`config.mk`:
```
export PLATFORM = ihp-sg13g2
export DESIGN_NAME = lif_param_loader_mc_flat
export DESIGN_NICKNAME = d
export VERILOG_FILES = /design/src/rtl/lif_param_loader_mc_pkg.sv /design/src/rtl/lif_param_loader_mc_if.sv /design/src/rtl/lif_param_loader_mc_bank.sv /design/src/rtl/lif_param_loader_mc.sv /design/src/flat_wrapper.sv
export SDC_FILE = /design/constraint.sdc
export NUM_CORES = 1
export LEC_CHECK = 0
export BUFFER_PORTS_ARGS = -buffer_cell sg13g2_buf_2
export CAP_MARGIN = 25
export CORE_ASPECT_RATIO = 1.25
export CORE_MARGIN = 22
export CORE_UTILIZATION = 30
export CTS_BUF_LIST = sg13g2_buf_4
export DETAILED_ROUTE_END_ITERATION = 6
export MAX_ROUTING_LAYER = Metal4
export PLACE_DENSITY = 0.49
export SYNTH_ARGS = -nofsm -noshare
export SYNTH_HDL_FRONTEND = slang
export SYNTH_HIERARCHICAL = 1
export SYNTH_SLANG_ARGS = --single-unit
```
`constraint.sdc`:
```
create_clock -name clk -period 1.3 [get_ports clk]
set_clock_uncertainty 0.05 [all_clocks]
set_input_delay 0.065 -clock clk [delete_from_list [all_inputs] [get_ports clk]]
set_output_delay 0.065 -clock clk [all_outputs]
set_load 0.1 [all_outputs]
```
`src/rtl/lif_param_loader_mc_pkg.sv`:
```
// lif_pkg: shared types and constants for the LIF multi-channel parameter loader.
// Build option: LIF_LOADER_PARITY_EN adds a trailing even-parity bit and a PARITY state.
package lif_pkg;

`ifdef LIF_LOADER_PARITY_EN
  typedef enum logic [2:0] {
    ST_IDLE      = 3'd0,
    ST_HDR       = 3'd1,
    ST_LOAD_W    = 3'd2,
    ST_LOAD_LEAK = 3'd3,
    ST_LOAD_THR  = 3'd4,
    ST_PARITY    = 3'd5
  } lif_state_e;
  localparam int LIF_PARITY_BITS = 1;
`else
  typedef enum logic [2:0] {
    ST_IDLE      = 3'd0,
    ST_HDR       = 3'd1,
    ST_LOAD_W    = 3'd2,
    ST_LOAD_LEAK = 3'd3,
    ST_LOAD_THR  = 3'd4
  } lif_state_e;
  localparam int LIF_PARITY_BITS = 0;
`endif

  // Per-channel power-on parameter values
  localparam int LIF_DEFAULT_W    = 2;
  localparam int LIF_DEFAULT_LEAK = 1;
  localparam int LIF_DEFAULT_THR  = 30;

  // Total serial frame length in bits (broadcast + address + fields + optional parity)
  function automatic int lif_frame_len(input int addr_bits, input int w_bits,
                                       input int leak_bits, input int thr_bits);
    return 1 + addr_bits + w_bits + leak_bits + thr_bits + LIF_PARITY_BITS;
  endfunction

  // Widest of the four frame sections; sizes the shared shift register
  function automatic int lif_max_field(input int a, input int b, input int c, input int d);
    int m;
    m = a;
    if (b > m) m = b;
    if (c > m) m = c;
    if (d > m) m = d;
    return m;
  endfunction

endpackage

```
`src/rtl/lif_param_loader_mc_if.sv`:
```
// Serial configuration port plus the per-channel parameter outputs of the LIF loader.
// master = configuration host, slave = loader.
interface lif_param_loader_mc_if #(
  parameter int NUM_CH    = 4,
  parameter int W_BITS    = 3,
  parameter int LEAK_BITS = 2,
  parameter int THR_BITS  = 8
) ();
  logic                          enable;
  logic                          serial_data_in;
  logic                          load_enable;
  logic [NUM_CH*W_BITS-1:0]      weight;
  logic [NUM_CH*LEAK_BITS-1:0]   leak_config;
  logic [NUM_CH*THR_BITS-1:0]    threshold;
  logic [NUM_CH-1:0]             params_ready;
  logic                          load_done;
  logic                          load_error;
  logic                          busy;

  modport master (
    output enable, serial_data_in, load_enable,
    input  weight, leak_config, threshold, params_ready, load_done, load_error, busy
  );

  modport slave (
    input  enable, serial_data_in, load_enable,
    output weight, leak_config, threshold, params_ready, load_done, load_error, busy
  );
endinterface

```
`src/rtl/lif_param_loader_mc_bank.sv`:
```
// lif_param_bank: live per-channel parameter registers and params_ready flags.
// A write lands on one channel or on all channels (broadcast) and always
// re-asserts every ready flag, as does a restore after a discarded frame.
module lif_param_bank
  import lif_pkg::*;
#(
  parameter int NUM_CH       = 4,
  parameter int ADDR_BITS    = 2,
  parameter int W_BITS       = 3,
  parameter int LEAK_BITS    = 2,
  parameter int THR_BITS     = 8,
  parameter int DEFAULT_W    = LIF_DEFAULT_W,
  parameter int DEFAULT_LEAK = LIF_DEFAULT_LEAK,
  parameter int DEFAULT_THR  = LIF_DEFAULT_THR
) (
  input  logic                        clk,
  input  logic                        reset_n,
  input  logic                        wr_en,
  input  logic                        wr_bcast,
  input  logic [ADDR_BITS-1:0]        wr_addr,
  input  logic [W_BITS-1:0]           wr_w,
  input  logic [LEAK_BITS-1:0]        wr_leak,
  input  logic [THR_BITS-1:0]         wr_thr,
  input  logic                        clr_en,
  input  logic                        clr_bcast,
  input  logic [ADDR_BITS-1:0]        clr_addr,
  input  logic                        rdy_set,
  output logic [NUM_CH*W_BITS-1:0]    weight,
  output logic [NUM_CH*LEAK_BITS-1:0] leak_config,
  output logic [NUM_CH*THR_BITS-1:0]  threshold,
  output logic [NUM_CH-1:0]           params_ready
);
  logic [NUM_CH*W_BITS-1:0]    weight_r;
  logic [NUM_CH*LEAK_BITS-1:0] leak_r;
  logic [NUM_CH*THR_BITS-1:0]  thr_r;
  logic [NUM_CH-1:0]           ready_r;
  logic [NUM_CH-1:0]           wr_sel_s;
  logic [NUM_CH-1:0]           clr_sel_s;

  // Channel select decode for writes and ready-clears (one-hot or all)
  always_comb begin
    wr_sel_s  = '0;
    clr_sel_s = '0;
    for (int c = 0; c < NUM_CH; c++) begin
      wr_sel_s[c]  = wr_bcast  | (wr_addr  == ADDR_BITS'(c));
      clr_sel_s[c] = clr_bcast | (clr_addr == ADDR_BITS'(c));
    end
  end

  // Live parameter registers and ready flags
  always_ff @(posedge clk or negedge reset_n) begin
    if (!reset_n) begin
      for (int c = 0; c < NUM_CH; c++) begin
        weight_r[c*W_BITS +: W_BITS]       <= W_BITS'(DEFAULT_W);
        leak_r[c*LEAK_BITS +: LEAK_BITS]   <= LEAK_BITS'(DEFAULT_LEAK);
        thr_r[c*THR_BITS +: THR_BITS]      <= THR_BITS'(DEFAULT_THR);
      end
      ready_r <= '1;
    end else begin
      for (int c = 0; c < NUM_CH; c++) begin
        if (wr_en && wr_sel_s[c]) begin
          weight_r[c*W_BITS +: W_BITS]     <= wr_w;
          leak_r[c*LEAK_BITS +: LEAK_BITS] <= wr_leak;
          thr_r[c*THR_BITS +: THR_BITS]    <= wr_thr;
        end
      end
      if (wr_en || rdy_set) begin
        ready_r <= '1;
      end else if (clr_en) begin
        ready_r <= ready_r & ~clr_sel_s;
      end else begin
        ready_r <= ready_r;
      end
    end
  end

  assign weight       = weight_r;
  assign leak_config  = leak_r;
  assign threshold    = thr_r;
  assign params_ready = ready_r;

endmodule

```
`src/rtl/lif_param_loader_mc.sv`:
```
// lif_param_loader_mc: serial frame receiver that commits weight/leak/threshold
// atomically to one LIF channel or to all channels (broadcast).
// Build option: LIF_LOADER_PARITY_EN appends an even-parity bit to every frame.
// Commit is registered one cycle after the last frame bit, so busy covers that
// pending cycle and falls together with the parameter update.
module lif_param_loader_mc
  import lif_pkg::*;
#(
  parameter int NUM_CH       = 4,
  parameter int W_BITS       = 3,
  parameter int LEAK_BITS    = 2,
  parameter int THR_BITS     = 8,
  parameter int DEFAULT_W    = LIF_DEFAULT_W,
  parameter int DEFAULT_LEAK = LIF_DEFAULT_LEAK,
  parameter int DEFAULT_THR  = LIF_DEFAULT_THR
) (
  input  logic                 clk,
  input  logic                 reset_n,
  lif_param_loader_mc_if.slave bus
);
  localparam int ADDR_BITS = $clog2(NUM_CH);
  localparam int HDR_BITS  = 1 + ADDR_BITS;
  localparam int SR_W      = lif_max_field(HDR_BITS, W_BITS, LEAK_BITS, THR_BITS);
  localparam int CNT_W     = $clog2(SR_W);
  localparam logic [ADDR_BITS:0] NUM_CH_L = (ADDR_BITS+1)'(NUM_CH);
`ifdef LIF_LOADER_PARITY_EN
  localparam lif_state_e LAST_ST = ST_PARITY;
`else
  localparam lif_state_e LAST_ST = ST_LOAD_THR;
`endif

  lif_state_e             state_r;
  logic [CNT_W-1:0]       cnt_r;
  logic [SR_W-2:0]        sr_r;
  logic                   le_q_r;
  logic                   bcast_r;
  logic [ADDR_BITS-1:0]   addr_r;
  logic                   invalid_r;
  logic [W_BITS-1:0]      sh_w_r;
  logic [LEAK_BITS-1:0]   sh_leak_r;
  logic [THR_BITS-1:0]    sh_thr_r;
  logic                   commit_pend_r;
  logic                   busy_r;
  logic                   load_done_r;
  logic                   load_error_r;
`ifdef LIF_LOADER_PARITY_EN
  logic                   par_r;
`endif

  logic [SR_W-1:0]        nxt_sr_s;
  logic                   rise_s;
  logic                   abort_s;
  logic                   shift_s;
  logic                   field_last_s;
  logic                   hdr_done_s;
  logic                   hdr_invalid_s;
  logic                   frame_last_s;
  logic                   reject_s;
  logic                   wr_en_s;
  logic                   clr_en_s;
  logic                   rdy_restore_s;

  // Frame decode: edge detect, field-end detect, commit/reject and bank controls
  always_comb begin
    nxt_sr_s      = {sr_r, bus.serial_data_in};
    shift_s       = bus.enable & bus.load_enable & (state_r != ST_IDLE);
    rise_s        = bus.enable & bus.load_enable & ~le_q_r & (state_r == ST_IDLE);
    abort_s       = bus.enable & ~bus.load_enable & (state_r != ST_IDLE);
    hdr_invalid_s = ~nxt_sr_s[ADDR_BITS] & ({1'b0, nxt_sr_s[ADDR_BITS-1:0]} >= NUM_CH_L);
    case (state_r)
      ST_HDR:       field_last_s = (cnt_r == CNT_W'(HDR_BITS - 1));
      ST_LOAD_W:    field_last_s = (cnt_r == CNT_W'(W_BITS - 1));
      ST_LOAD_LEAK: field_last_s = (cnt_r == CNT_W'(LEAK_BITS - 1));
      ST_LOAD_THR:  field_last_s = (cnt_r == CNT_W'(THR_BITS - 1));
`ifdef LIF_LOADER_PARITY_EN
      ST_PARITY:    field_last_s = 1'b1;
`endif
      default:      field_last_s = 1'b0;
    endcase
    hdr_done_s   = shift_s & (state_r == ST_HDR) & field_last_s;
    frame_last_s = shift_s & (state_r == LAST_ST) & field_last_s;
`ifdef LIF_LOADER_PARITY_EN
    reject_s     = invalid_r | (par_r ^ bus.serial_data_in);
`else
    reject_s     = invalid_r;
`endif
    wr_en_s       = bus.enable & commit_pend_r;
    clr_en_s      = hdr_done_s & ~hdr_invalid_s;
    rdy_restore_s = abort_s | (frame_last_s & reject_s);
  end

  // Frame FSM with shift register, field counter, shadow fields and status pulses
  always_ff @(posedge clk or negedge reset_n) begin
    if (!reset_n) begin
      state_r       <= ST_IDLE;
      cnt_r         <= '0;
      sr_r          <= '0;
      le_q_r        <= 1'b0;
      bcast_r       <= 1'b0;
      addr_r        <= '0;
      invalid_r     <= 1'b0;
      sh_w_r        <= '0;
      sh_leak_r     <= '0;
      sh_thr_r      <= '0;
      commit_pend_r <= 1'b0;
      busy_r        <= 1'b0;
      load_done_r   <= 1'b0;
      load_error_r  <= 1'b0;
`ifdef LIF_LOADER_PARITY_EN
      par_r         <= 1'b0;
`endif
    end else if (bus.enable) begin
      le_q_r        <= bus.load_enable;
      load_done_r   <= commit_pend_r;
      load_error_r  <= 1'b0;
      commit_pend_r <= 1'b0;
      case (state_r)
        ST_IDLE: begin
          if (rise_s) begin
            state_r   <= ST_HDR;
            cnt_r     <= '0;
            sr_r      <= '0;
            invalid_r <= 1'b0;
            busy_r    <= 1'b1;
`ifdef LIF_LOADER_PARITY_EN
            par_r     <= 1'b0;
`endif
          end else begin
            busy_r    <= 1'b0;
          end
        end
        default: begin
          if (abort_s) begin
            state_r      <= ST_IDLE;
            cnt_r        <= '0;
            busy_r       <= 1'b0;
            load_error_r <= 1'b1;
          end else begin
            sr_r <= nxt_sr_s[SR_W-2:0];
`ifdef LIF_LOADER_PARITY_EN
            par_r <= par_r ^ bus.serial_data_in;
`endif
            if (!field_last_s) begin
              cnt_r <= cnt_r + 1'b1;
            end else begin
              cnt_r <= '0;
              case (state_r)
                ST_HDR: begin
                  bcast_r   <= nxt_sr_s[ADDR_BITS];
                  addr_r    <= nxt_sr_s[ADDR_BITS-1:0];
                  invalid_r <= hdr_invalid_s;
                  state_r   <= ST_LOAD_W;
                end
                ST_LOAD_W: begin
                  sh_w_r  <= nxt_sr_s[W_BITS-1:0];
                  state_r <= ST_LOAD_LEAK;
                end
                ST_LOAD_LEAK: begin
                  sh_leak_r <= nxt_sr_s[LEAK_BITS-1:0];
                  state_r   <= ST_LOAD_THR;
                end
`ifdef LIF_LOADER_PARITY_EN
                ST_LOAD_THR: begin
                  sh_thr_r <= nxt_sr_s[THR_BITS-1:0];
                  state_r  <= ST_PARITY;
                end
                ST_PARITY: begin
                  state_r <= ST_IDLE;
                  if (reject_s) begin
                    busy_r       <= 1'b0;
                    load_error_r <= 1'b1;
                  end else begin
                    commit_pend_r <= 1'b1;
                  end
                end
`else
                ST_LOAD_THR: begin
                  sh_thr_r <= nxt_sr_s[THR_BITS-1:0];
                  state_r  <= ST_IDLE;
                  if (reject_s) begin
                    busy_r       <= 1'b0;
                    load_error_r <= 1'b1;
                  end else begin
                    commit_pend_r <= 1'b1;
                  end
                end
`endif
                default: begin
                  state_r <= ST_IDLE;
                  busy_r  <= 1'b0;
                end
              endcase
            end
          end
        end
      endcase
    end
  end

  lif_param_bank #(
    .NUM_CH       (NUM_CH),
    .ADDR_BITS    (ADDR_BITS),
    .W_BITS       (W_BITS),
    .LEAK_BITS    (LEAK_BITS),
    .THR_BITS     (THR_BITS),
    .DEFAULT_W    (DEFAULT_W),
    .DEFAULT_LEAK (DEFAULT_LEAK),
    .DEFAULT_THR  (DEFAULT_THR)
  ) u_bank (
    .clk          (clk),
    .reset_n      (reset_n),
    .wr_en        (wr_en_s),
    .wr_bcast     (bcast_r),
    .wr_addr      (addr_r),
    .wr_w         (sh_w_r),
    .wr_leak      (sh_leak_r),
    .wr_thr       (sh_thr_r),
    .clr_en       (clr_en_s),
    .clr_bcast    (nxt_sr_s[ADDR_BITS]),
    .clr_addr     (nxt_sr_s[ADDR_BITS-1:0]),
    .rdy_set      (rdy_restore_s),
    .weight       (bus.weight),
    .leak_config  (bus.leak_config),
    .threshold    (bus.threshold),
    .params_ready (bus.params_ready)
  );

  assign bus.busy       = busy_r;
  assign bus.load_done  = load_done_r;
  assign bus.load_error = load_error_r;

endmodule

```
`src/flat_wrapper.sv`:
```
// flat-port wrapper written by rule: the top's interface ports become plain ports
module lif_param_loader_mc_flat import lif_pkg::*;
#(
  parameter int NUM_CH       = 4,
  parameter int W_BITS       = 3,
  parameter int LEAK_BITS    = 2,
  parameter int THR_BITS     = 8,
  parameter int DEFAULT_W    = LIF_DEFAULT_W,
  parameter int DEFAULT_LEAK = LIF_DEFAULT_LEAK,
  parameter int DEFAULT_THR  = LIF_DEFAULT_THR
)
  (clk, reset_n, bus_enable, bus_serial_data_in, bus_load_enable, bus_weight, bus_leak_config, bus_threshold, bus_params_ready, bus_load_done, bus_load_error, bus_busy);
  lif_param_loader_mc_if #(.NUM_CH(NUM_CH), .W_BITS(W_BITS), .LEAK_BITS(LEAK_BITS), .THR_BITS(THR_BITS)) bus_i ();
  input  logic clk;
  input  logic reset_n;
  input wire logic [$bits(bus_i.enable)-1:0] bus_enable;
  input wire logic [$bits(bus_i.serial_data_in)-1:0] bus_serial_data_in;
  input wire logic [$bits(bus_i.load_enable)-1:0] bus_load_enable;
  output wire logic [$bits(bus_i.weight)-1:0] bus_weight;
  output wire logic [$bits(bus_i.leak_config)-1:0] bus_leak_config;
  output wire logic [$bits(bus_i.threshold)-1:0] bus_threshold;
  output wire logic [$bits(bus_i.params_ready)-1:0] bus_params_ready;
  output wire logic [$bits(bus_i.load_done)-1:0] bus_load_done;
  output wire logic [$bits(bus_i.load_error)-1:0] bus_load_error;
  output wire logic [$bits(bus_i.busy)-1:0] bus_busy;
  assign bus_i.enable = bus_enable;
  assign bus_i.serial_data_in = bus_serial_data_in;
  assign bus_i.load_enable = bus_load_enable;
  assign bus_weight = bus_i.weight;
  assign bus_leak_config = bus_i.leak_config;
  assign bus_threshold = bus_i.threshold;
  assign bus_params_ready = bus_i.params_ready;
  assign bus_load_done = bus_i.load_done;
  assign bus_load_error = bus_i.load_error;
  assign bus_busy = bus_i.busy;
  lif_param_loader_mc #(.NUM_CH(NUM_CH), .W_BITS(W_BITS), .LEAK_BITS(LEAK_BITS), .THR_BITS(THR_BITS), .DEFAULT_W(DEFAULT_W), .DEFAULT_LEAK(DEFAULT_LEAK), .DEFAULT_THR(DEFAULT_THR)) u_core (.clk(clk), .reset_n(reset_n), .bus(bus_i));
endmodule
```
### Word-level counts from Yosys, hierarchy flattened

Index checks and enable logic that the tools add are counted.

| operators by class | value |
|---|---|
| divide/modulo/power cells | 0 |
| equality and inequality tests | 17 |
| $mul | 0 |
| $add $sub $neg | 1 |
| $lt $le $gt $ge | 0 |
| reductions and logical operators | 24 |
| shift operators | 0 |
| mux-type cells | 36 |
| bitwise logic cells | 27 |

Operators by type and width:

| cell | number |
|---|---|
| 5-bit AND reduction | 5 |
| 3-bit two-way mux | 8 |
| 7-bit two-way mux | 3 |
| 1-bit two-way mux | 20 |
| 1-bit bitwise AND | 12 |
| 3-bit by 2-bit equality test with 1-bit output (second input constant) | 3 |
| 1-bit OR | 9 |
| 3-bit one-hot mux with 3 select lines | 1 |
| 2-bit equality test (second input constant) | 4 |
| 4-bit two-way mux | 2 |
| 3-bit by 1-bit equality test with 1-bit output (second input constant) | 2 |
| 3-bit equality test (second input constant) | 2 |
| 3-bit AND reduction | 2 |
| 2-bit nonzero test | 3 |
| 3-bit nonzero test | 2 |
| 4-bit bitwise AND | 1 |
| 2-bit by 1-bit equality test with 1-bit output (second input constant) | 2 |
| 1-bit logical AND | 4 |
| 2-bit zero test | 2 |
| 4-bit by 1-bit != test with 1-bit output (second input constant) | 1 |
| 1-bit NOT | 4 |
| 4-bit NOT | 1 |
| 4-bit AND reduction | 1 |
| 3-bit by 1-bit adder with 3-bit output (second input constant) | 1 |
| 10 further kinds | 10 |

| storage, ports and cells | value |
|---|---|
| memories kept | 0 |
| RAM bits | 0 |
| bits of input ports | 5 |
| word-level logic and storage cells | 132 |
| register bits | 91 |
| output and inout bits | 59 |
| latch bits | 0 |
| bits in read-only memories | 0 |

### Depth between registers and ports, before layout

Gate-level depths: netlist (run 1).

| depth | value |
|---|---|
| depth in word-level cells | 8 |
| gate-level depth with buffers | 8 |
| mapped depth without buffers | 6 |

### By module

Netlist (run 1), hierarchy kept.

By module, submodules not included:

| module | cells an instance | area an instance (µm²) | seq. area each (µm²) | instances |
|---|---|---|---|---|
| lif_param_bank | 170 | 4,155.0 | 2,743.4 | 1 |
| lif_param_loader_mc | 141 | 2,817.4 | 1,665.6 | 1 |

### Worst setup path after synthesis (run 1)

No wires, ideal clock.

| path | value |
|---|---|
| kind | register to register |
| start point | register u_core.cnt_r[0] |
| end point | register u_core.sh_leak_r[1] |
| buffers on the path | 1 |
| required time | 1.128 ns |
| stages on the path, launching flop included | 7 |
| path slack | 0.123 ns |
| period minus slack after synthesis | 1.177 ns |
| setup time | 0.122 ns |
| arrival | 1.004 ns |
| path through | dfrbpq_1 nand2b_1 o21ai_1 a221oi_1 buf_4 nor3_1 mux2_1 |

| on the way | value |
|---|---|
| cells in the longest elaborated chain, start to end | 3 |
| elaborated cells between the ends (all ways) | 5 |
| those cells by class | eq/ne (3); mux (1); reduce/logical (1) |

RTL lines:

| element | RTL line | text |
|---|---|---|
| start: declaration | lif_param_loader_mc.sv:33 | `logic [CNT_W-1:0] cnt_r;` |
| start signal: assignment | lif_param_loader_mc.sv:144 | `cnt_r <= cnt_r + 1'b1;` |
| 3-bit by 2-bit equality test with 1-bit output, or another cell as far along | lif_param_loader_mc.sv:71, lif_param_loader_mc.sv:72 |  |
| 1-bit one-hot mux with 3 select lines (*) | lif_param_loader_mc.sv:70 | `case (state_r)` |
| 5-bit AND reduction (no source line) (*) | -- |  |
| end signal: assignment | lif_param_loader_mc.sv:159 | `sh_leak_r <= nxt_sr_s[LEAK_BITS-1:0];` |
| end: declaration | lif_param_loader_mc.sv:40 | `logic [LEAK_BITS-1:0] sh_leak_r;` |

Every way passes the cells marked *; elsewhere a longest branch is shown, timed or not.
A chain may end at the register's enable or synchronous reset.

### Worst setup path after layout (run 1)

| path | value |
|---|---|
| start point | register u_core.cnt_r[2] |
| end point | register u_core.u_bank.ready_r[3] (netlist: u_core/u_bank/params_ready[3]) |

| on the way | value |
|---|---|
| elaborated cells between the ends (all ways) | 11 |
| those cells by class | eq/ne (3); mux (2); bitwise (4); reduce/logical (2) |

RTL lines:

| element | RTL line | text |
|---|---|---|
| 3-bit by 2-bit equality test with 1-bit output, or another cell as far along | lif_param_loader_mc.sv:71, lif_param_loader_mc.sv:72 |  |
| 1-bit one-hot mux with 3 select lines (*) | lif_param_loader_mc.sv:70 |  |
| 1-bit bitwise AND (*) | lif_param_loader_mc.sv:80 | `hdr_done_s = shift_s & (state_r == ST_HDR) & field_last_s;` |
| net u_core.clr_en_s | lif_param_loader_mc.sv:60 | `logic clr_en_s;` |
| 2-bit nonzero test (no source line) (*) | -- |  |
| end signal: assignment | lif_param_loader_mc_bank.sv:70 | `ready_r <= ready_r & ~clr_sel_s;` |
| end signal: assignment | lif_param_loader_mc_bank.sv:72 | `ready_r <= ready_r;` |
| end: declaration | lif_param_loader_mc_bank.sv:36 | `logic [NUM_CH-1:0] ready_r;` |

Mark *: on every way through the listed nets, which the timed path passes. The rest lies on a longest branch.

==> results by group, run 1 <==
Floorplanning
  – Initial Utilization: 0.309
  – N_taps: 0
  – Chip width: roughly 180 um
  – Die area: about 39000 um2
  – Ports: 64
  – Die Ht: ~210 um
  – FP Rows: between 40 and 50
  – Core box area: roughly 23000 um2

Final layout
  – Net count, final: between 400 and 500
  – Final core occ: 0.361
  – Footprint of the multi-input gates: between 2000 and 2500 um2
  – Share of layout cells above drive strength 1: 0.242
  – Ant. Diodes: 0
  – Filler instances: approximately 1400
  – Layout area overhead: 17.0%
  – Register Area: ~4400 um2

Placed design
  – Final GP Congestion: between 0.6 and 0.7
  – PortBufs: 63
  – Post-DP HPWL: 9620 um

Status
  – Failing checks: fanout limit
  – Status: complete, but fails checks

Logic synthesis
  – Mapped Cells: roughly 310
  – Yosys cell types: 27
  – Post-Syn Nets: 316
  – Avg Cell Area, Syn: roughly 22 um2
  – Register bit total from synthesis: 90
  – Synth Warn #: 5
  – Register area share after synthesis: 0.632
  – Synthesized area: 6970 um2

Setup path
  – Crit. End Element: flop
  – Crit. Startpoint: u_core/cnt_r[2]
  – Startpoint Class: flop
  – CP Data Required Time: roughly 1.4 ns
  – Worst Path Max Fanout: 4
  – Register-to-Register Path Depth: 8
  – Critical setup path kind: flop to flop
  – RR Startpoint: u_core/cnt_r[2]
  – Arr. time, crit path: around 1.4 ns

STA
  – RSZ-0062 raised after global routing: true
  – Final Setup Violations: 0
  – Final Hold Fails: 0
  – Hold Worst Slack: 0.0335 ns
  – Actual slew at the worst max-slew pin: ~0.25 ns
  – Final min period: about 1.3 ns
  – Fmax: between 700 and 800 MHz
  – Period utilization: 0.971
  – Pins over their slew limit: 0
  – Max-fanout violation count: 1
  – Max transition margin: 0.901

GRT
  – First-pass GRT wire length: between 15000 and 20000 um
  – Initial antenna violation count: 0
  – GRT Residual Overflow: 0
  – Largest net degree at the start of global routing: 17
  – Gr usage total: 0.0637
  – Vias in the first global route: between 2000 and 3000

Clocking
  – Num Clock Sinks: 90
  – CTS Root Cell: buf_4
  – Worst-Skew Late Latency: a little under 0.3 ns
  – CTS tree: built
  – H-tree depth: 4
  – Total CTS buffers: 17
  – Worst-path clk slew: approximately 0.05 ns
  – Clock Path Buffers: 2

Power and ir drop
  – Lkg Pwr: 942 nW
  – Worst-case vdd ir drop: 5150 uV
  – Power Density: about 790 nW/um2

Route
  – Via-to-Cell Ratio: just under 6
  – Via count: about 2600
  – Remaining DRCs: 0
  – Detailed router's first-iteration violation count: between 90 and 100
  – Routed WL per cell: about 29 um
  – Final WL: approximately 13000 um
  – Drt pass-1 iters: 4
  – Final ANT Viol Nets: 0

Worst hold path
  – Hold Path Origin: bus_enable
  – Hold crit path type: input port to flop
  – Hold Path Stages: 4

Job
  – Max-cap violations: 0
## routing by layer
metal	wire [um]	up-vias	track usage
Metal1	-	1370	-
Metal2	7130	1168	0.118
Metal3	5510	22	0.0707
Metal4	84	0	0
Metal5	0	-	-
## sequential cells by signal, indices dropped and copies added, names as in the netlist, 2 cells and up
register,count
u_core/u_bank/leak_config,8
u_core/state_r,3
u_core/sh_w_r,3
u_core/u_bank/weight,12
u_core/sr_r,7
u_core/u_bank/params_ready,4
u_core/sh_thr_r,8
u_core/sh_leak_r,2
u_core/u_bank/threshold,32
u_core/addr_r,2
u_core/cnt_r,3
## final timing paths
kind	to	slack [ns]
worst min register to register	u_core/u_bank/params_ready[2]	0.24
worst max register to register	u_core/u_bank/params_ready[3]	0.04
max in group asynchronous	u_core/u_bank/threshold[8]	0.40
worst min-delay path	u_core/bus.load_error	0.03
worst max-delay path	u_core/u_bank/params_ready[3]	0.04
min in group asynchronous	u_core/bus.load_done	0.35
## stage by stage
step | instance area [um2] | worst slack, ns | setup TNS [ns] | power [mW] | instances
after floorplan | 6970 | 0.123 | 0 | 5.07 | 311
after global placement | 7750 | 0.0321 | 0 | 5.31 | 406
after detailed placement | 7750 | 0.0102 | 0 | 5.33 | 406
after CTS | 8080 | 0.00184 | 0 | 6.41 | 432
after global routing | 8160 | -0.0527 | -0.203 | 6.70 | 438
final | 8160 | 0.0377 | 0 | 6.45 | 438
## where the power goes
part	internal (mW)	total, mW	switching, mW
Sequential	4.15	4.33	0.180
Clock	0.491	1.09	0.598
Combinational	0.379	1.02	0.643
## critical path, stage by stage (launching register included)
cell	delay, ns
dfrbpq_1	0.22
nor2_1	0.11
and2_1	0.12
a221oi_1	0.10
buf_1	0.10
buf_2	0.08
nor4_2	0.15
nand2_2	0.11
o21ai_1	0.10
## synth_stat cells
master    number  area, um2
a21o_1         4       50.8
a21oi_1        6       54.4
a221oi_1       1       14.5
a22oi_1        9       97.6
and2_1         1       9.07
buf_1          1       7.26
buf_2          4       36.3
buf_4          1       14.5
buf_8          5        118
dfrbpq_1      90       4410
inv_1         51        278
mux2_1        66       1200
mux2_2         3       59.9
nand2_1       14        102
nand2b_1       6       54.4
nand2b_2       1       14.5
nand3_1        2       18.1
nand3b_1       1       12.7
nand4_1        5       54.4
nor2_1        12       87.1
nor2b_1        3       27.2
nor3_1         2       18.1
nor3_2         2       32.7
nor4_1         2       21.8
o21ai_1       15        136
or2_1          2       18.1
or4_1          2       29.0
## final cells by class
class,instances,area share
multi-input combinational,159,0.262
sequential,90,0.541
inverter,51,0.0340
clock buffer,17,0.0302
clock inverter,6,0.00400
timing repair buffer,115,0.128
## cells in the final DEF (no fill, tap or decap), types with 2 or more instances in the layout
master         synthesis  layout
a21o_1                 4       4
a21oi_1                6       6
a22oi_1                9       9
buf_1                  1      37
buf_2                  4      71
buf_4                  1      18
buf_8                  5       3
dfrbpq_1              90      87
dfrbpq_2               0       3
dlygate4sd3_1          0       3
inv_1                 51      57
mux2_1                66      66
mux2_2                 3       3
nand2_1               14      13
nand2b_1               6       5
nand2b_2               1       2
nand3_1                2       2
nand4_1                5       5
nor2_1                12      11
nor2b_1                3       3
nor3_2                 2       3
o21ai_1               15      15
or2_1                  2       2
or4_1                  2       2
## logic make-up (layout without fill, tap and decap cells)
logic type             Yosys count  count (layout)  share of synthesized area
muxes                           69              69                      0.180
and+or+nand+nor                 55              55                     0.0716
AOI/OAI and AO/OA               35              35                     0.0507
buffers and inverters           62             189                     0.0651
DFF                             90              90                      0.632
## repair_timing
item | 4_1_cts | 5_1_grt
endpoints found under the setup margin | 1 | 41
gates cloned | 0 | 0
pin swaps | 0 | 7
hold endpoints to repair | 11 | 0
setup buffers | 0 | 6
hold buffers | 3 | 0
resized for setup | 1 | 9
(Power assumes the default switching activity.)
==> inputs of run 2 (changes only) <==
Settings changed: CORE_UTILIZATION 30 to 35, HOLD_SLACK_MARGIN set to 0.08, PLACE_DENSITY 0.49 to 0.56.
==> results by group, run 2 (synthesized netlist as in run 1, its figures left out) <==
Setup path
  – Critical R2R Capture: u_core/addr_r[1]
  – Reg2Reg Setup Slack: 0.03 ns (about the same)
  – Register-to-Register Path Depth: 6 (-2)
  – Critical setup path kind: flop to flop
  – Worst Path Max Fanout: 4 (unchanged)
  – Arr. time, crit path: 1.40 ns (+0.02 ns)
  – Crit. End Element: flop
  – CP Data Required Time: 1.43 ns (+0.02 ns)
  – RR Startpoint: u_core/state_r[2]
  – Startpoint Class: flop

Worst hold path
  – Hold Path Stages: 2 (-2)
  – Hold Path Origin: u_core/u_bank/params_ready[2]
  – WHS Endpoint: u_core/u_bank/params_ready[2]
  – Hold crit path type: flop to flop

Route
  – Metal4 wire len: 50 um (-40%)
  – Metal3 wire length: 5270 um (-4.4%)
  – Remaining DRCs: 0 (unchanged)
  – Via-to-Cell Ratio: 5.74 (-1.8%)
  – Drt pass-1 iters: 4 (unchanged)
  – Highest metal used: Metal4
  – Routed WL per cell: 28.3 um (-2.7%)
  – Final ANT Viol Nets: 0 (unchanged)
  – Detailed router's first-iteration violation count: 91 (-6.2%)
  – Via count: 2565 (+0.20%)
  – Final WL: 12600 um (-0.68%)
  – WL Metal2: 7320 um (+2.7%)

STA
  – Final Setup Violations: 0 (unchanged)
  – Fmax: 785 MHz (-0.88%)
  – Actual slew at the worst max-slew pin: 0.249 ns (+0.00106 ns)
  – Pins over their slew limit: 0 (unchanged)
  – Final min period: 1.27 ns (+0.0112 ns)
  – Max-fanout violation count: 1 (unchanged)
  – Max transition margin: 0.901 (about the same)
  – Setup tns final: 0 ns (unchanged)
  – Period utilization: 0.980 (+0.00861)
  – RSZ-0062 raised after global routing: true
  – Final Hold Fails: 0 (unchanged)
  – Worst Slack Setup Final: 0.0265 ns (-0.0112 ns)

GRT
  – Largest net degree at the start of global routing: 17 (unchanged)
  – Gr usage total: 0.0702 (+0.00643)
  – Initial antenna violation count: 0 (unchanged)
  – GRT Residual Overflow: 0 (unchanged)
  – First-pass GRT wire length: 19300 um (+0.26%)
  – Vias in the first global route: 2771 (+1.2%)

Clocking
  – Num Clock Sinks: 90 (unchanged)
  – CTS tree: built
  – Total CTS buffers: 17 (unchanged)
  – Worst-path clk slew: 0.05 ns (about the same)
  – H-tree depth: 4 (unchanged)
  – CTS Root Cell: buf_4
  – Clock Path Buffers: 2 (unchanged)
  – Worst-Skew Late Latency: 0.30 ns (about the same)

Floorplanning
  – Chip width: 170 um (-5.6%)
  – Core box area: 19500 um2 (-14%)
  – Ports: 64 (unchanged)
  – Initial Utilization: 0.358 (+0.0491)
  – FP Rows: 41 (-6.8%)
  – Die area: 34400 um2 (-11%)
  – Die Ht: 202 um (-5.9%)
  – N_taps: 0 (unchanged)

Status
  – Status: complete, but fails checks
  – Failing checks: fanout limit

Final layout
  – Largest register FFs: 32 (unchanged)
  – Commonest cells after routing, fill and taps aside: dfrbpq_1, buf_2, mux2_1
  – Commonest non-fill, non-tap cell in the layout: dfrbpq_1
  – Ant. Diodes: 0 (unchanged)
  – Share of layout cells above drive strength 1: 0.237 (-0.00487)
  – Final instance area: 8220 um2 (+0.69%)
  – Net count, final: 448 (+2.1%)
  – Final core occ: 0.422 (+0.0604)
  – Layout area overhead: 17.8%

Placed design
  – Final GP Congestion: 0.603 (-4.9%)
  – Pre-CTS setup slack: -0.00336 ns (-0.0136 ns)
  – DP Area: 7770 um2 (+0.28%)
  – PortBufs: 63 (unchanged)
  – Post-DP HPWL: 9610 um (about the same)

Power and ir drop
  – Total power draw: 6.45 mW (about the same)
  – Worst-case vdd ir drop: 5400 uV (+5.0%)
  – Power Density: 785 nW/um2 (-0.59%)
  – Lkg Pwr: 743 nW (-21%)

Job
  – Max-cap violations: 0 (unchanged)
run 2: power by group:
group	switching [mW]	internal (mW)
sequential	0.168	4.16
combinational	0.650	0.385
clock	0.599	0.491
total	1.42	5.04
run 2: final cells by class:
class                   instances  area, um2
inverters                      51        278
fillers                      1193      11300
repair buffers                124       1110
clock inverters                 6       32.7
clock buffers                  17        247
flip-flops and latches         90       4420
multi-input cells             159       2130
run 2: worst max-delay path by stage:
stage,end,from,cells after the start
6_report,u_core/addr_r[1],u_core/state_r[2],6
5_1_grt,u_core/sh_leak_r[0],u_core/cnt_r[0],6
4_1_cts,u_core/state_r[2],u_core/cnt_r[0],7
3_5_place_dp,u_core/u_bank/params_ready[0],u_core/cnt_r[0],7
3_3_place_gp,u_core/u_bank/params_ready[0],u_core/cnt_r[0],7
2_1_floorplan,u_core/sh_leak_r[1],u_core/cnt_r[0],6
run 2: repair_timing:
| item | 4_1_cts | 5_1_grt |
|---|---|---|
| setup buffers | 1 | 6 |
| pin swaps | 2 | 6 |
| cloned | 0 | 0 |
| hold buffers | 5 | 0 |
| gates resized for setup | 1 | 10 |
| hold endpoints to repair | 17 | 0 |
| endpoints found under the setup margin | 4 | 29 |
run 2: per-layer routing:
metal   global-route usage  up-vias
Metal1                   -     1386
Metal2               0.133     1161
Metal3              0.0756       18
Metal4                   0        0
Metal5                   -        -
run 2: stage by stage:
step / instances / hold slack (ns)
detailed placement: 412 / 0.228
floorplan: 311 / 0.112
finish: 447 / 0.235
global route: 447 / 0.262
CTS: 441 / 0.241
global placement: 412 / 0.228
run 2: worst max-delay path, stage by stage, from the launching register on:
cell	delay, ns
dfrbpq_2	0.20
nor2_1	0.10
and2_1	0.12
a221oi_1	0.12
buf_2	0.13
or4_1	0.26
mux2_1	0.16
==> inputs of run 3 (changes only) <==
Settings changed: ABC_AREA set to 1, PLACE_DENSITY 0.56 to 0.55.
==> results by group, run 3 <==
Clocking
  – Total CTS buffers: 17 (unchanged)
  – Worst-Skew Late Latency: 0.29 ns (about the same)
  – H-tree depth: 4 (unchanged)
  – Worst-path clk slew: 0.05 ns (about the same)
  – Num Clock Sinks: 90 (unchanged)
  – CTS tree: built
  – CTS Root Cell: buf_4
  – Clock Path Buffers: 2 (unchanged)

Final layout
  – Commonest cells after routing, fill and taps aside: nand2_1, dfrbpq_1, inv_1
  – Net count, final: 636 (+42%)
  – Share of layout cells above drive strength 1: 0.236 (-0.000916)
  – Layout area overhead: 17.2%
  – Commonest non-fill, non-tap cell in the layout: nand2_1
  – Final instance area: 9060 um2 (+10%)
  – Filler instances: 1381 (+16%)
  – Ant. Diodes: 0 (unchanged)
  – Largest register FFs: 32 (unchanged)

STA
  – Final min period: 1.26 ns (-0.0139 ns)
  – Max-fanout violation count: 1 (unchanged)
  – Pins over their slew limit: 0 (unchanged)
  – Actual slew at the worst max-slew pin: 0.244 ns (-0.00415 ns)
  – Period utilization: 0.969 (-0.0107)
  – Final Setup Violations: 0 (unchanged)
  – Final Hold Fails: 0 (unchanged)
  – Max transition margin: 0.903 (+0.00165)
  – Setup tns final: 0 ns (unchanged)
  – RSZ-0062 raised after global routing: true
  – Fmax: 794 MHz (+1.1%)
  – Worst Slack Setup Final: 0.0404 ns (+0.0139 ns)

GRT
  – Largest net degree at the start of global routing: 17 (unchanged)
  – GRT Residual Overflow: 0 (unchanged)
  – Vias in the first global route: 3789 (+37%)
  – First-pass GRT wire length: 23700 um (+23%)
  – Initial antenna violation count: 0 (unchanged)
  – Gr usage total: 0.0776 (+0.00739)

Logic synthesis
  – Register bit total from synthesis: 90 (unchanged)
  – Prevailing post-synth register cell: dfrbpq_1
  – Mapped Cells: 495 (+59%)
  – Compound-Gate Fraction of Synth Area: 0.0246 (-0.0261)
  – Synth Warn #: 5 (unchanged)
  – Post-synth top area share: 0.570 (-0.0623)
  – Synthesized area: 7730 um2 (+11%)
  – Top cells by count, synth: nand2_1, dfrbpq_1, inv_1
  – Xor and xnor fraction of the mapped netlist area: 0.00188 (+0.00188)
  – Yosys cell types: 23 (-15%)
  – Avg Cell Area, Syn: 15.6 um2 (-30%)
  – Largest family of logic cells by synthesized area: simple AND/OR/NAND/NOR gates
  – Area leader, netlist: dfrbpq_1
  – Cell with the most instances after synthesis: nand2_1
  – Top post-synthesis cells by area: dfrbpq_1, nand2_1, nand3_1
  – Register area share after synthesis: 0.570 (-0.0623)
  – Simple-Gate Fraction of Synth Area: 0.323 (+0.252)
  – Post-Syn Nets: 500 (+58%)
  – Mux cell area share after synthesis: 0 (-0.180)

Placed design
  – Final GP Congestion: 0.626 (+3.8%)
  – Pre-CTS setup slack: -0.0573 ns (-0.0540 ns)
  – Post-DP HPWL: 11700 um (+22%)
  – PortBufs: 63 (unchanged)
  – DP Area: 8550 um2 (+10%)

Setup path
  – CP Data Required Time: 1.43 ns (about the same)
  – Arr. time, crit path: 1.39 ns (about the same)
  – Critical R2R Capture: u_core/cnt_r[1]
  – Startpoint Class: input port
  – Worst Path Max Fanout: 8 (+4)
  – Worst path depth: 6 (unchanged)
  – Buf+Inv Stages, Crit Path: 4 (+3)
  – Max stage delay on crit path: 0.38 ns (+0.12 ns)
  – CP Capture Point: u_core/le_q_r
  – Crit. End Element: flop
  – Critical Path, Cell by Cell: dlygate4sd3_1 > buf_4 > nand2_1 > dlygate4sd3_1 > o21ai_1 > dlygate4sd3_1
  – Crit path max-delay cell type: dlygate4sd3_1
  – Critical setup path kind: input port to flop
  – Family with the most delay on the worst path: buffers and inverters
  – CP most frequent cell: dlygate4sd3_1
  – Reg2Reg Setup Slack: 0.05 ns (+0.02 ns)
  – RR Startpoint: u_core/state_r[2]
  – Register-to-Register Path Depth: 11 (+5)
  – Crit. Startpoint: bus_enable

Route
  – Metal4 wire len: 140 um (+180%)
  – Detailed router's first-iteration violation count: 170 (+87%)
  – Drt pass-1 iters: 4 (unchanged)
  – Metal3 wire length: 6910 um (+31%)
  – WL Metal2: 8240 um (+13%)
  – Via count: 3539 (+38%)
  – Routed WL per cell: 24.1 um (-15%)
  – Remaining DRCs: 0 (unchanged)
  – Final WL: 15300 um (+21%)
  – Final ANT Viol Nets: 0 (unchanged)
  – Highest metal used: Metal4
  – Via-to-Cell Ratio: 5.57 (-2.9%)

Power and ir drop
  – P_sw: 1.74 mW (+23%)
  – Power Density: 738 nW/um2 (-6.0%)
  – Comb pwr share: 0.207 (+0.047)
  – Switch share: 0.260 (+0.0403)
  – Worst-case vdd ir drop: 18800 uV (+250%)
  – Register share of total power: 0.627 (-0.044)
  – Clk pwr share: 0.166 (-0.003)
  – Internal power: 4.95 mW (-1.7%)
  – Lkg Pwr: 812 nW (+9.3%)
  – Total power draw: 6.69 mW (+3.7%)

Floorplanning
  – FP Rows: 43 (+4.9%)
  – Die Ht: 210 um (+4.2%)
  – Ports: 64 (unchanged)
  – Chip width: 177 um (+3.9%)
  – Core box area: 21500 um2 (+10%)
  – Die area: 37200 um2 (+8.3%)
  – Initial Utilization: 0.359 (+0.00145)
  – N_taps: 0 (unchanged)

Job
  – Max-cap violations: 0 (unchanged)

Status
  – Failing checks: fanout limit
  – Status: complete, but fails checks

Worst hold path
  – Hold crit path type: flop to flop
run 3: through the flow:
stage	util	hold WS [ns]	cells
final	0.421	0.239	635
after global routing	0.421	0.253	635
after CTS	0.416	0.243	626
after detailed placement	0.397	0.227	595
after global placement	0.397	0.224	595
after floorplan	-	0.0959	495
run 3: final cells by class:
class,instances,area [um2],share of cell area
sequential,90,4410,0.487
clock buffer,17,247,0.0272
timing repair buffer,131,1220,0.134
clock inverter,6,32.7,0.00360
multi-input combinational,319,2730,0.301
inverter,72,425,0.0468
run 3: per-layer routing:
metal / up-vias / global-route usage
Metal1: 1891 / -
Metal2: 1614 / 0.136
Metal3: 34 / 0.0928
Metal4: 0 / 0
Metal5: - / -
run 3: worst register-to-register path, stage by stage, from the launching register on:
cell	delay (ns)
dfrbpq_2	0.22
inv_2	0.04
nand3_1	0.11
buf_1	0.11
a21oi_1	0.11
nor2_2	0.06
nand3_1	0.05
buf_4	0.11
nand2_1	0.10
nand2_2	0.07
inv_1	0.05
nor2_1	0.06
run 3: logic make-up (layout without fill, tap and decap cells):
logic type      after synthesis  count (layout)
simple gates                298             298
flops                        90              90
buf+inv                      86             226
compound gates               20              20
xor+xnor                      1               1
run 3: worst min path at each step:
stage | to | start | cells after the start
after floorplan | u_core/commit_pend_r | bus_enable | 1
after global placement | u_core/le_q_r | bus_load_enable | 3
after detailed placement | u_core/le_q_r | bus_load_enable | 3
after CTS | u_core/u_bank/threshold[9] | u_core/u_bank/threshold[9] | 2
after global routing | u_core/sh_thr_r[2] | u_core/sh_thr_r[2] | 2
final | u_core/u_bank/threshold[21] | u_core/u_bank/threshold[21] | 2
run 3: power groups by stage:
stage | Sequential, mW | Clock (mW) | Combinational, mW
5_1_grt | 4.22 | 1.26 | 1.53
4_1_cts | 4.19 | 1.16 | 1.31
3_3_place_gp | 4.24 | 0 | 1.26
2_1_floorplan | 4.36 | 0 | 0.761
3_5_place_dp | 4.24 | 0 | 1.27
6_report | 4.20 | 1.11 | 1.38
run 3: what timing repair did:
action                                 4_1_cts  5_1_grt
setup endpoints to repair                   21       33
setup buffers                                2        9
endpoints found under the hold margin       16        0
pin swaps                                    3        8
hold buffers                                 6        0
gates resized for setup                      1       10
